[src/rtl/gpio_bus_arbiter.sv]
// Round-robin share of one GPIO slave port among NUM_M masters; strobe, wait for ready or timeout, ack.
// Latency: grant edge to ack edge is 2 cycles with an immediate ready; 4 cycles per transaction; requests held off until IDLE.
module gpio_bus_arbiter #(
   parameter int NUM_M   = 4,
   parameter int ADDR_W  = 2,
   parameter int DATA_W  = 32,
   parameter int TIMEOUT = 15,
   localparam int GID_W  = (NUM_M > 1) ? $clog2(NUM_M) : 1,
   localparam int TMR_W  = $clog2(TIMEOUT) + 1
) (
   input  logic                     clk,
   input  logic                     rst_n,
   input  logic [NUM_M-1:0]         m_req,
   input  logic [NUM_M-1:0]         m_rw,
   input  logic [NUM_M*ADDR_W-1:0]  m_addr,
   input  logic [NUM_M*DATA_W-1:0]  m_wr_data,
   output logic [NUM_M-1:0]         m_ack,
   output logic                     m_err,
   output logic [DATA_W-1:0]        m_rd_data,
   output logic [GID_W-1:0]         grant_id,
   output logic                     busy,
   output logic                     s_cs_,
   output logic                     s_as_,
   output logic                     s_rw,
   output logic [ADDR_W-1:0]        s_addr,
   output logic [DATA_W-1:0]        s_wr_data,
   input  logic [DATA_W-1:0]        s_rd_data,
   input  logic                     s_rdy_
);

   localparam logic [1:0] ST_IDLE   = 2'd0;
   localparam logic [1:0] ST_STROBE = 2'd1;
   localparam logic [1:0] ST_WAIT   = 2'd2;
   localparam logic [1:0] ST_DONE   = 2'd3;

   localparam logic [NUM_M-1:0] ACK_ONE = {{(NUM_M-1){1'b0}}, 1'b1};

   logic [1:0]        state;
   logic [TMR_W-1:0]  timer;
   logic [GID_W-1:0]  win;
   logic [GID_W-1:0]  cand;
   logic              found;
   logic              sel_rw;
   logic [ADDR_W-1:0] sel_addr;
   logic [DATA_W-1:0] sel_wdata;

   // grant_id doubles as the round-robin pointer: search starts just past the last winner
   always_comb begin
      win   = grant_id;
      found = 1'b0;
      cand  = '0;
      for (int i = 1; i <= NUM_M; i++) begin
         cand = GID_W'((int'(grant_id) + i) % NUM_M);
         if (!found && m_req[cand]) begin
            found = 1'b1;
            win   = cand;
         end
      end
   end

   always_comb begin
      sel_rw    = 1'b0;
      sel_addr  = '0;
      sel_wdata = '0;
      for (int i = 0; i < NUM_M; i++) begin
         if (win == GID_W'(i)) begin
            sel_rw    = m_rw[i];
            sel_addr  = m_addr[i*ADDR_W +: ADDR_W];
            sel_wdata = m_wr_data[i*DATA_W +: DATA_W];
         end
      end
   end

   always_ff @(posedge clk or negedge rst_n) begin
      if (!rst_n) begin
         state     <= ST_IDLE;
         timer     <= '0;
         grant_id  <= GID_W'(NUM_M - 1);
         busy      <= 1'b0;
         s_cs_     <= 1'b1;
         s_as_     <= 1'b1;
         s_rw      <= 1'b1;
         s_addr    <= '0;
         s_wr_data <= '0;
         m_ack     <= '0;
         m_err     <= 1'b0;
         m_rd_data <= '0;
      end else begin
         case (state)
            ST_IDLE: begin
               if (found) begin
                  grant_id  <= win;
                  s_rw      <= sel_rw;
                  s_addr    <= sel_addr;
                  s_wr_data <= sel_wdata;
                  s_cs_     <= 1'b0;
                  s_as_     <= 1'b0;
                  busy      <= 1'b1;
                  state     <= ST_STROBE;
               end
            end
            ST_STROBE: begin
               s_cs_ <= 1'b1;
               s_as_ <= 1'b1;
               timer <= '0;
               state <= ST_WAIT;
            end
            ST_WAIT: begin
               if (!s_rdy_) begin
                  m_rd_data <= s_rw ? s_rd_data : '0;
                  m_ack     <= ACK_ONE << grant_id;
                  m_err     <= 1'b0;
                  state     <= ST_DONE;
               end else if (timer == TMR_W'(TIMEOUT - 1)) begin
                  m_rd_data <= '0;
                  m_ack     <= ACK_ONE << grant_id;
                  m_err     <= 1'b1;
                  state     <= ST_DONE;
               end else begin
                  timer <= timer + 1'b1;
               end
            end
            default: begin
               m_ack <= '0;
               m_err <= 1'b0;
               busy  <= 1'b0;
               state <= ST_IDLE;
            end
         endcase
      end
   end

endmodule

[config.mk]
export PLATFORM = ihp-sg13g2
export DESIGN_NAME = gpio_bus_arbiter
export DESIGN_NICKNAME = d
export VERILOG_FILES = /design/src/rtl/gpio_bus_arbiter.sv
export SDC_FILE = /design/constraint.sdc
export NUM_CORES = 1
export LEC_CHECK = 0
export BUFFER_PORTS_ARGS = -buffer_cell sg13g2_buf_2
export CAP_MARGIN = 20
export CORE_MARGIN = 24
export CORE_UTILIZATION = 45
export DETAILED_ROUTE_END_ITERATION = 8
export GPL_ROUTABILITY_DRIVEN = 0
export GPL_TIMING_DRIVEN = 0
export HOLD_SLACK_MARGIN = 0.15
export MAX_ROUTING_LAYER = Metal4
export PLACE_DENSITY = 0.76
export SLEW_MARGIN = 40
export SYNTH_ARGS = -nofsm -noshare
export SYNTH_HDL_FRONTEND = slang
export SYNTH_SLANG_ARGS = --single-unit
[constraint.sdc]
create_clock -name clk -period 1.4 [get_ports clk]
set_input_delay 0 -clock clk [delete_from_list [all_inputs] [get_ports clk]]
set_output_delay 0 -clock clk [all_outputs]
set_load 0.02 [all_outputs]
==> results of run 1 <==
## through the flow
step                setup TNS, ns  hold slack (ns)  total power [mW]  util, %  cell area [um^2]
floorplan                       0           0.0970              8.16        -              9440
finish                    -0.0250            0.198              14.5     82.7             16700
global route               -0.425            0.206              15.1     82.7             16700
CTS                             0            0.154              13.4     80.0             16200
detailed placement         -16.84            0.172              10.3     60.4             12200
global placement                0            0.168              9.96     58.0             11700
## routing by layer
metal   wire length [um]  vias up  track usage [%]
Metal5                 0        -                -
Metal4              4770        0             1.27
Metal3             19100      757             22.4
Metal2             20000     3801             35.0
Metal1                 -     3414                -
## state kept, by name (all words and copies together) (netlist names)
signal / count
busy: 1
grant_id: 2
m_ack: 4
m_err: 1
m_rd_data: 32
s_addr: 2
s_as_: 1
s_rw: 1
s_wr_data: 32
state: 2
timer: 5
## synthesized netlist by cell type (all sizes together)
library cell	n	area, um^2
a21o	3	38.1
a21oi	11	99.8
a221oi	70	1020
a22oi	43	466
and2	39	354
and3	1	12.7
buf	67	904
dfrbpq	83	4070
inv	46	250
mux4	1	38.1
nand2	143	1040
nand2b	2	18.1
nand3	10	90.7
nand3b	1	12.7
nand4	1	10.9
nor2	17	131
nor2b	7	63.5
nor3	5	45.4
nor4	1	10.9
o21ai	82	744
or2	2	18.1
xor2	1	14.5
## logic make-up after synthesis
logic type / synth area share, %
and+or+nand+nor: 19.1
AOI/OAI and AO/OA: 25.0
buffers and inverters: 12.2
DFF: 43.1
xor gates and xnor gates: 0.154
muxes: 0.404
## layout make-up
type / count / area, um^2 / area share [%]
antenna: 1 / 5.44 / 0.0326
buffer: 61 / 869 / 5.20
clock buffer: 17 / 749 / 4.48
clock inverter: 13 / 70.8 / 0.423
inverter: 46 / 256 / 1.53
multi-input combinational: 440 / 4250 / 25.4
sequential: 83 / 4080 / 24.4
timing repair buffer: 526 / 6440 / 38.5
## power by group
group / internal, mW / total (mW) / switching [mW]
Sequential: 4.79 / 5.26 / 0.471
Clock: 1.74 / 2.60 / 0.865
Combinational: 2.97 / 6.64 / 3.67
Total: 9.50 / 14.5 / 5.01
## worst max-delay path, stage by stage, from the launching register on
cell	delay, ns
dfrbpq_2	0.20
buf_8	0.09
nor2b_2	0.09
buf_8	0.11
nand3_1	0.09
o21ai_1	0.07
buf_4	0.15
buf_8	0.08
buf_8	0.07
buf_8	0.08
a221oi_1	0.07
a22oi_1	0.16
## how the worst max path moves through the flow
stage | slack [ns] | from | cells after the start | to
floorplan | 0.32 | grant_id[0]$_DFFE_PN1P_ | 8 | s_addr[0]$_DFFE_PN0P_
CTS | 0.004 | timer[0]$_DFFE_PN0P_ | 10 | m_rd_data[2]$_DFFE_PN0P_
finish | -0.01 | grant_id[1]$_DFFE_PN1P_ | 11 | s_wr_data[18]$_DFFE_PN0P_
global placement | 0.04 | rst_n | 1 | m_rd_data[27]$_DFFE_PN0P_
detailed placement | -0.36 | state[0]$_DFFE_PN0P_ | 11 | m_rd_data[25]$_DFFE_PN0P_
global route | -0.09 | grant_id[0]$_DFFE_PN1P_ | 11 | s_wr_data[18]$_DFFE_PN0P_
## what timing repair did
action	in CTS	in global routing
endpoints found under the hold margin	77	0
pin swaps	6	26
setup buffers	6	23
hold buffers	178	0
gates resized for setup	52	62
setup endpoints to repair	64	57
==> summary.md, run 1 <==
| Metric | Value |
|---|---|
| Die Y-Extent | `193 um` |
| Cells after Synth | `636` |
| Flops & latches, synth | `83` |
| VDD IR max | `11900 uV` |
| End of the worst register-to-register path | `s_wr_data[18]$_DFFE_PN0P_` |
| Yosys Warn Count | `1` |
| CTS clock-pin slew for the worst setup and hold paths | `0.03 ns` |
| I/O Pins | `256` |
| First-pass GRT wire length | `59200 um` |
| Worst setup EP type | `flip-flop` |
| Syn_nets | `815` |
| Commonest non-fill, non-tap cell in the layout | `buf_2` |
| Most frequent cells in the layout | `buf_2 (282), dlygate4sd3_1 (178), nand2_1 (141)` |
| Routed WL | `43800 um` |
| Clock Sinks | `83` |
| Hpwl dp | `25900 um` |
| Register area share after synthesis | `43.1%` |
| Via density | `6.72` |
| Worst Hold End | `s_wr_data[2]$_DFFE_PN0P_` |
| Cell Rows | `37` |
| GRT Resource Usage Total | `19.8%` |
| Starting density of the core | `46.7%` |
| Antenna-violating nets left | `0` |
| Synth unique cells | `27` |
| Fin crit share | `101%` |
| Clock skew | `0.0125 ns` |
| Slew @ Worst Pin | `0.329 ns` |
| Synthesized area per cell | `14.8 um^2` |
| Status | `complete, but fails checks` |
| Reg2reg path depth | `11` |
| Hold wc startpoint | `m_req[3]` |
| H-tree levels | `4` |
| Core Region | `20200 um^2` |
| Pre-antenna DRT Iters | `8` |
| Avg WL per Cell | `36.9 um` |
| Residual DRC count | `0` |
| Worst hold path type | `input port to flip-flop` |
| Cell Count Post-Placement | `955` |
| Cell Pwr Density | `868 nW/um^2` |
| CTS tree | `done` |
| Die ar. | `37200 um^2` |
| Max-fanout violation count | `1` |
| # fillers | `640` |
| 1st-iter DRT viols | `1067` |
| Failing checks | `max-fanout violations, negative setup slack` |
| WS Path Type | `flip-flop to flip-flop` |
| Final instance count without filler cells | `1187` |
| Fin crit period | `1.41 ns` |
| Final Hold Viols | `0` |
| Worst Setup Slack, final | `-0.0133 ns` |
| Die W | `193 um` |
| Worst-Skew Late Latency | `0.30 ns` |
| FMAX | `708 MHz` |
| Largest net degree at the start of global routing | `17` |
| Max Cap Viol | `0` |
| I/O Buffers | `250` |
| Proportion of layout cells with a drive suffix above 1 | `31.1%` |
| Pleak | `433 nW` |
| Initial antenna violation count | `1` |
| Total clock buffers created by CTS | `17` |
| CTS Root Buffer Type | `buf_8` |
| Clk buf depth | `2` |
| RSZ-0062 raised after global routing | `true` |
| Worst endpoint required time | `1.54 ns` |
| Nets@finish | `1354` |
| Vias | `7972` |
| WP data arrival | `1.55 ns` |
| Well Taps | `0` |
| Synthesized cell area | `9440 um^2` |
| Setup violators final | `2` |
| P&R area growth vs syn | `77.0%` |
| R2r setup slk | `-0.01 ns` |
| Max-slew violations | `0` |
| Startpoint Class | `flip-flop` |
| Worst-path fanout max | `8` |
| Vias in the first global route | `7599` |
| Reg-to-reg startpoint | `grant_id[1]$_DFFE_PN1P_` |
| Pre-CTS setup slack | `-0.361 ns` |
| Grt total ovfl | `0` |
| Hold depth | `7` |
| Slew margin rel. | `86.9%` |
Power figures use the tool's default switching activity.
==> run 2: changes to the inputs <==
clock period = 1.5 ns   (was 1.4 ns; I/O delays follow)
==> summary.md, run 2 (same netlist as run 1, synthesis figures left out) <==
| Metric | Value |
|---|---|
| Status | `complete, but fails checks` |
| Failing checks | `max-fanout violations, negative setup slack` |
| Max-fanout violation count | `1 (unchanged)` |
| Worst path bufs/invs | `7 (+1)` |
| Comb power frac | `44.4% (-1.4 points)` |
| Clock Sinks | `83 (unchanged)` |
| Via density | `6.59 (-1.9%)` |
| Fin crit share | `102% (+1.5 points)` |
| Clock skew | `0.0122 ns (-0.000282 ns)` |
| Wire length on Metal2 | `19200 um (-3.8%)` |
| Total clock buffers created by CTS | `17 (unchanged)` |
| Final Hold Viols | `0 (unchanged)` |
| Worst endpoint required time | `1.64 ns (+0.10 ns)` |
| FMAX | `651 MHz (-8.0%)` |
| CTS tree | `done` |
| Nets@finish | `1346 (-0.59%)` |
| Critical Path Max Stage Delay | `0.18 ns (-0.02 ns)` |
| Starting density of the core | `46.7% (unchanged)` |
| Slew @ Worst Pin | `0.297 ns (-0.0318 ns)` |
| Cell Count Post-Placement | `955 (unchanged)` |
| Worst setup EP type | `flip-flop` |
| Pre-antenna DRT Iters | `5 (-3)` |
| H-tree levels | `4 (unchanged)` |
| Clk pwr share | `18.4% (+0.5 points)` |
| GRT Resource Usage Total | `19.7% (-0.059 points)` |
| Residual DRC count | `0 (unchanged)` |
| Slew margin rel. | `88.1% (+1.3 points)` |
| Worst hold slack | `0.170 ns (-0.0281 ns)` |
| Cell Rows | `37 (unchanged)` |
| Vias in the first global route | `7558 (-0.54%)` |
| Die W | `193 um (unchanged)` |
| Avg WL per Cell | `36.0 um (-2.4%)` |
| Fin crit period | `1.54 ns (+0.123 ns)` |
| Vias | `7759 (-2.7%)` |
| CP cell instances | `buf_8 > buf_4 > nor2b_1 > buf_2 > buf_8 > nand3_1 > o21ai_1 > buf_4 > buf_8 > buf_8 > a221oi_1 > a22oi_1` |
| Most frequent cells in the layout | `buf_2 (287), dlygate4sd3_1 (178), nand2_1 (140)` |
| Slowest CP cell | `dfrbpq_1` |
| Worst-path fanout max | `8 (unchanged)` |
| Final Util | `80.9% (-1.8 points)` |
| Largest net degree at the start of global routing | `17 (unchanged)` |
| I/O Buffers | `250 (unchanged)` |
| Psw | `4.53 mW (-9.5%)` |
| Cell Pwr Density | `803 nW/um^2 (-7.5%)` |
| Reg power frac | `37.2% (+0.9 points)` |
| Antenna-violating nets left | `0 (unchanged)` |
| Routed WL | `42400 um (-3.1%)` |
| CTS clock-pin slew for the worst setup and hold paths | `0.03 ns (about the same)` |
| VDD IR max | `20700 uV (+73%)` |
| First-pass GRT wire length | `58700 um (-0.84%)` |
| Largest registers | `m_rd_data: 32 flops, s_wr_data: 32 flops, timer: 5 flops` |
| Pleak | `440 nW (+1.5%)` |
| Top cell by count, worst path | `buf_8` |
| Metal3 wire len | `18700 um (-2.0%)` |
| 1st-iter DRT viols | `1135 (+6.4%)` |
| WP data arrival | `1.67 ns (+0.12 ns)` |
| Well Taps | `0 (unchanged)` |
| Cell family with most CP delay | `buffers and inverters` |
| Hpwl dp | `25900 um (unchanged)` |
| Die ar. | `37200 um^2 (unchanged)` |
| Startpoint Class | `flip-flop` |
| Worst Setup Slack, final | `-0.0365 ns (-0.0232 ns)` |
| # fillers | `693 (+8.3%)` |
| Ant diodes | `0 (-1)` |
| WS Path Type | `flip-flop to flip-flop` |
| Setup violators final | `3 (+1)` |
| Worst hold path type | `input port to flip-flop` |
| Proportion of layout cells with a drive suffix above 1 | `30.7% (-0.38 points)` |
| Max-slew violations | `0 (unchanged)` |
| Commonest non-fill, non-tap cell in the layout | `buf_2` |
| Switching share of total power | `34.5% (about the same)` |
| CTS Root Buffer Type | `buf_8` |
| Clk buf depth | `2 (unchanged)` |
| P_int | `8.59 mW (-9.7%)` |
| Die Y-Extent | `193 um (unchanged)` |
| P&R area growth vs syn | `73.0%` |
| Metal4 wire length | `4550 um (-4.6%)` |
| Initial antenna violation count | `0 (-1)` |
| Grt total ovfl | `0 (unchanged)` |
| Final instance count without filler cells | `1178 (-0.76%)` |
| Core Region | `20200 um^2 (unchanged)` |
| Worst-Skew Late Latency | `0.30 ns (about the same)` |
| Max Cap Viol | `0 (unchanged)` |
| I/O Pins | `256 (unchanged)` |
-- run 2: worst paths after layout --
kind / end / start / slack (ns) / depth (start not counted)
worst min-delay path: s_rw$_DFFE_PN1P_ / m_req[0] / 0.17 / 5
max in group asynchronous: s_wr_data[31]$_DFFE_PN0P_ / rst_n / 0.43 / 5
worst max-delay path: s_wr_data[16]$_DFFE_PN0P_ / grant_id[1]$_DFFE_PN1P_ / -0.04 / 12
worst min register to register: m_rd_data[0]$_DFFE_PN0P_ / m_rd_data[0]$_DFFE_PN0P_ / 0.29 / 2
worst max register to register: s_wr_data[16]$_DFFE_PN0P_ / grant_id[1]$_DFFE_PN1P_ / -0.04 / 12
min in group asynchronous: timer[0]$_DFFE_PN0P_ / rst_n / 0.58 / 3
-- run 2: worst reg2reg max path: cells and delay by family, from the launching register on --
kind	cells	stage delay (ns)
buffers and inverters	7	0.74
and+or+nand+nor	2	0.15
DFF	1	0.18
AOI/OAI and AO/OA	3	0.33
-- run 2: metal layers --
metal   vias to the layer above  share of wire (%)  GRT usage [%]
Metal4                        0                 11          0.990
Metal2                     3672                 45           35.1
Metal3                      691                 44           22.4
Metal5                        -                  0              -
Metal1                     3396                  -              -
-- run 2: power by group through the flow --
stage	Combinational [mW]	Clock, mW	Sequential, mW
floorplan	2.32	0	5.29
global placement	4.50	0	4.80
detailed placement	4.79	0	4.81
CTS	5.15	2.43	4.80
global route	6.19	2.54	4.94
finish	5.82	2.42	4.88
-- run 2: final cells by class --
cell class | instances | area, um^2 | share of cell area, %
plain buffers | 66 | 913 | 5.59
multi-input cells | 440 | 4240 | 25.9
repair buffers | 513 | 6050 | 37.0
flip-flops and latches | 83 | 4070 | 24.9
inverters | 46 | 252 | 1.54
clock inverters | 13 | 70.8 | 0.433
clock buffers | 17 | 749 | 4.59
-- run 2: per-stage QoR --
step	total power [mW]	instance area [um^2]	setup slack [ns]	TNS (ns)
2_1_floorplan	7.61	9440	0.423	0
3_3_place_gp	9.30	11700	0.140	0
3_5_place_dp	9.60	12200	-0.261	-10.76
4_1_cts	12.4	16000	0.00221	0
5_1_grt	13.7	16300	-0.0764	-0.273
6_report	13.1	16300	-0.0365	-0.0915
-- run 2: what timing repair did --
| item | 4_1_cts | 5_1_grt |
|---|---|---|
| hold endpoints to repair | 77 | 0 |
| hold buffers | 178 | 0 |
| pin swaps | 2 | 22 |
| gates resized for setup | 21 | 56 |
| endpoints found under the setup margin | 60 | 55 |
| setup buffers | 2 | 14 |
==> run 3: changes to the inputs <==
SKIP_CTS_REPAIR_TIMING = 1   (was default)
==> summary.md, run 3 (same netlist as run 1, synthesis figures left out) <==
| Metric | Value |
|---|---|
| I/O Pins | `256 (unchanged)` |
| H-tree levels | `4 (unchanged)` |
| Max Cap Viol | `0 (unchanged)` |
| Nets@finish | `1343 (-0.22%)` |
| Hpwl dp | `25900 um (unchanged)` |
| Starting density of the core | `46.7% (unchanged)` |
| Final Util | `80.2% (-0.66 points)` |
| Startpoint Class | `flip-flop` |
| Die W | `193 um (unchanged)` |
| Proportion of layout cells with a drive suffix above 1 | `30.0% (-0.77 points)` |
| First-pass GRT wire length | `45400 um (-23%)` |
| Avg WL per Cell | `35.5 um (-1.6%)` |
| Ant diodes | `0 (unchanged)` |
| Clk buf depth | `2 (unchanged)` |
| GR peak layer | `Metal2` |
| Slew @ Worst Pin | `0.295 ns (-0.00251 ns)` |
| WS Path Type | `flip-flop to flip-flop` |
| Initial antenna violation count | `0 (unchanged)` |
| Pre-antenna DRT Iters | `5 (unchanged)` |
| Core Region | `20200 um^2 (unchanged)` |
| Clock Sinks | `83 (unchanged)` |
| Commonest non-fill, non-tap cell in the layout | `buf_2` |
| P&R area growth vs syn | `71.6%` |
| Well Taps | `0 (unchanged)` |
| Vias | `7776 (+0.22%)` |
| I/O Buffers | `250 (unchanged)` |
| Pleak | `449 nW (+2.1%)` |
| CTS Root Buffer Type | `buf_8` |
| Status | `complete, but fails checks` |
| FMAX | `628 MHz (-3.5%)` |
| Residual DRC count | `0 (unchanged)` |
| Max-fanout violation count | `1 (unchanged)` |
| # fillers | `679 (-2.0%)` |
| GRT Resource Usage Total | `15.2% (-4.5 points)` |
| Grt Metal3 use | `19.4% (-3.0 points)` |
| Largest net degree at the start of global routing | `17 (unchanged)` |
| Metal4 GRT Util | `0.121% (-0.87 points)` |
| Via density | `6.62 (+0.47%)` |
| Overall power | `13.0 mW (-1.2%)` |
| Area occupied by multi-input gates | `4230 um^2 (-0.21%)` |
| Max-slew violations | `0 (unchanged)` |
| Metal2 usage | `25.0% (-10 points)` |
| Clock skew | `0.0132 ns (+0.000980 ns)` |
| WP data arrival | `1.75 ns (+0.08 ns)` |
| Cell Pwr Density | `799 nW/um^2 (-0.43%)` |
| Setup violators final | `4 (+1)` |
| Final Hold Viols | `0 (unchanged)` |
| Worst setup EP type | `flip-flop` |
| Worst-path fanout max | `8 (unchanged)` |
| Die ar. | `37200 um^2 (unchanged)` |
| Cell Rows | `37 (unchanged)` |
| Worst Setup Slack, final | `-0.0917 ns (-0.0552 ns)` |
| Most frequent cells in the layout | `buf_2 (290), dlygate4sd3_1 (178), nand2_1 (142)` |
| Failing checks | `max-fanout violations, negative setup slack` |
| 1st-iter DRT viols | `1056 (-7.0%)` |
| Antenna-violating nets left | `0 (unchanged)` |
| Sequential standard cell area | `4070 um^2 (unchanged)` |
| Grt total ovfl | `0 (unchanged)` |
| Fin crit share | `106% (+3.7 points)` |
| CTS clock-pin slew for the worst setup and hold paths | `0.03 ns (about the same)` |
| Vias in the first global route | `6295 (-17%)` |
| Routed WL | `41700 um (-1.8%)` |
| Worst-Skew Late Latency | `0.30 ns (about the same)` |
| Largest registers | `m_rd_data: 32 flops, s_wr_data: 32 flops, timer: 5 flops` |
| VDD IR max | `24000 uV (+16%)` |
| CTS tree | `done` |
| Worst endpoint required time | `1.65 ns (about the same)` |
| Slew margin rel. | `88.2% (+0.10 points)` |
| Die Y-Extent | `193 um (unchanged)` |
| Total clock buffers created by CTS | `17 (unchanged)` |
| Fin crit period | `1.59 ns (+0.0552 ns)` |
| Worst hold path type | `input port to flip-flop` |
[run 3: worst paths after layout]
kind / startpoint / endpoint / slack (ns) / cells after the start
min in group asynchronous: rst_n / timer[0]$_DFFE_PN0P_ / 0.55 / 3
max in group asynchronous: rst_n / s_wr_data[31]$_DFFE_PN0P_ / 0.47 / 5
hold reg to reg: m_rd_data[0]$_DFFE_PN0P_ / m_rd_data[0]$_DFFE_PN0P_ / 0.29 / 2
hold / removal: m_req[0] / s_rw$_DFFE_PN1P_ / 0.17 / 5
setup / recovery: grant_id[1]$_DFFE_PN1P_ / s_wr_data[11]$_DFFE_PN0P_ / -0.09 / 11
setup reg to reg: grant_id[1]$_DFFE_PN1P_ / s_wr_data[11]$_DFFE_PN0P_ / -0.09 / 11
[run 3: area by class of cell]
cell class | count | share of cell area [%]
repair buffers | 510 | 36.6
multi-input cells | 440 | 26.1
flip-flops and latches | 83 | 25.1
plain buffers | 66 | 5.59
clock buffers | 17 | 4.62
inverters | 46 | 1.56
clock inverters | 13 | 0.437
[run 3: report_power, final]
group          switching (mW)  internal (mW)
Sequential              0.414           4.46
Clock                   0.807           1.62
Combinational            3.25           2.40
[run 3: per-layer routing]
metal	routed length, um	vias to the layer above
Metal2	19000	3704
Metal3	18500	681
Metal1	-	3391
Metal5	0	-
Metal4	4210	0
[run 3: stage by stage]
step                TNS [ns]  instance area [um^2]  setup slack, ns  hold WS, ns  cells
finish                -0.122                 16200          -0.0917        0.170   1175
global placement           0                 11700            0.140        0.168    886
CTS                   -11.17                 13000           -0.273       -0.144    985
floorplan                  0                  9440            0.423       0.0970    636
detailed placement    -10.76                 12200           -0.261        0.172    955
global route          -0.824                 16200           -0.130        0.181   1175
[run 3: worst max-delay path, stage by stage, from the launching register on]
cell	delay, ns
dfrbpq_1	0.19
buf_8	0.08
buf_4	0.10
nor2b_1	0.04
buf_2	0.09
buf_8	0.09
buf_1	0.11
buf_2	0.14
a221oi_1	0.21
o21ai_1	0.14
a221oi_1	0.15
a22oi_1	0.11
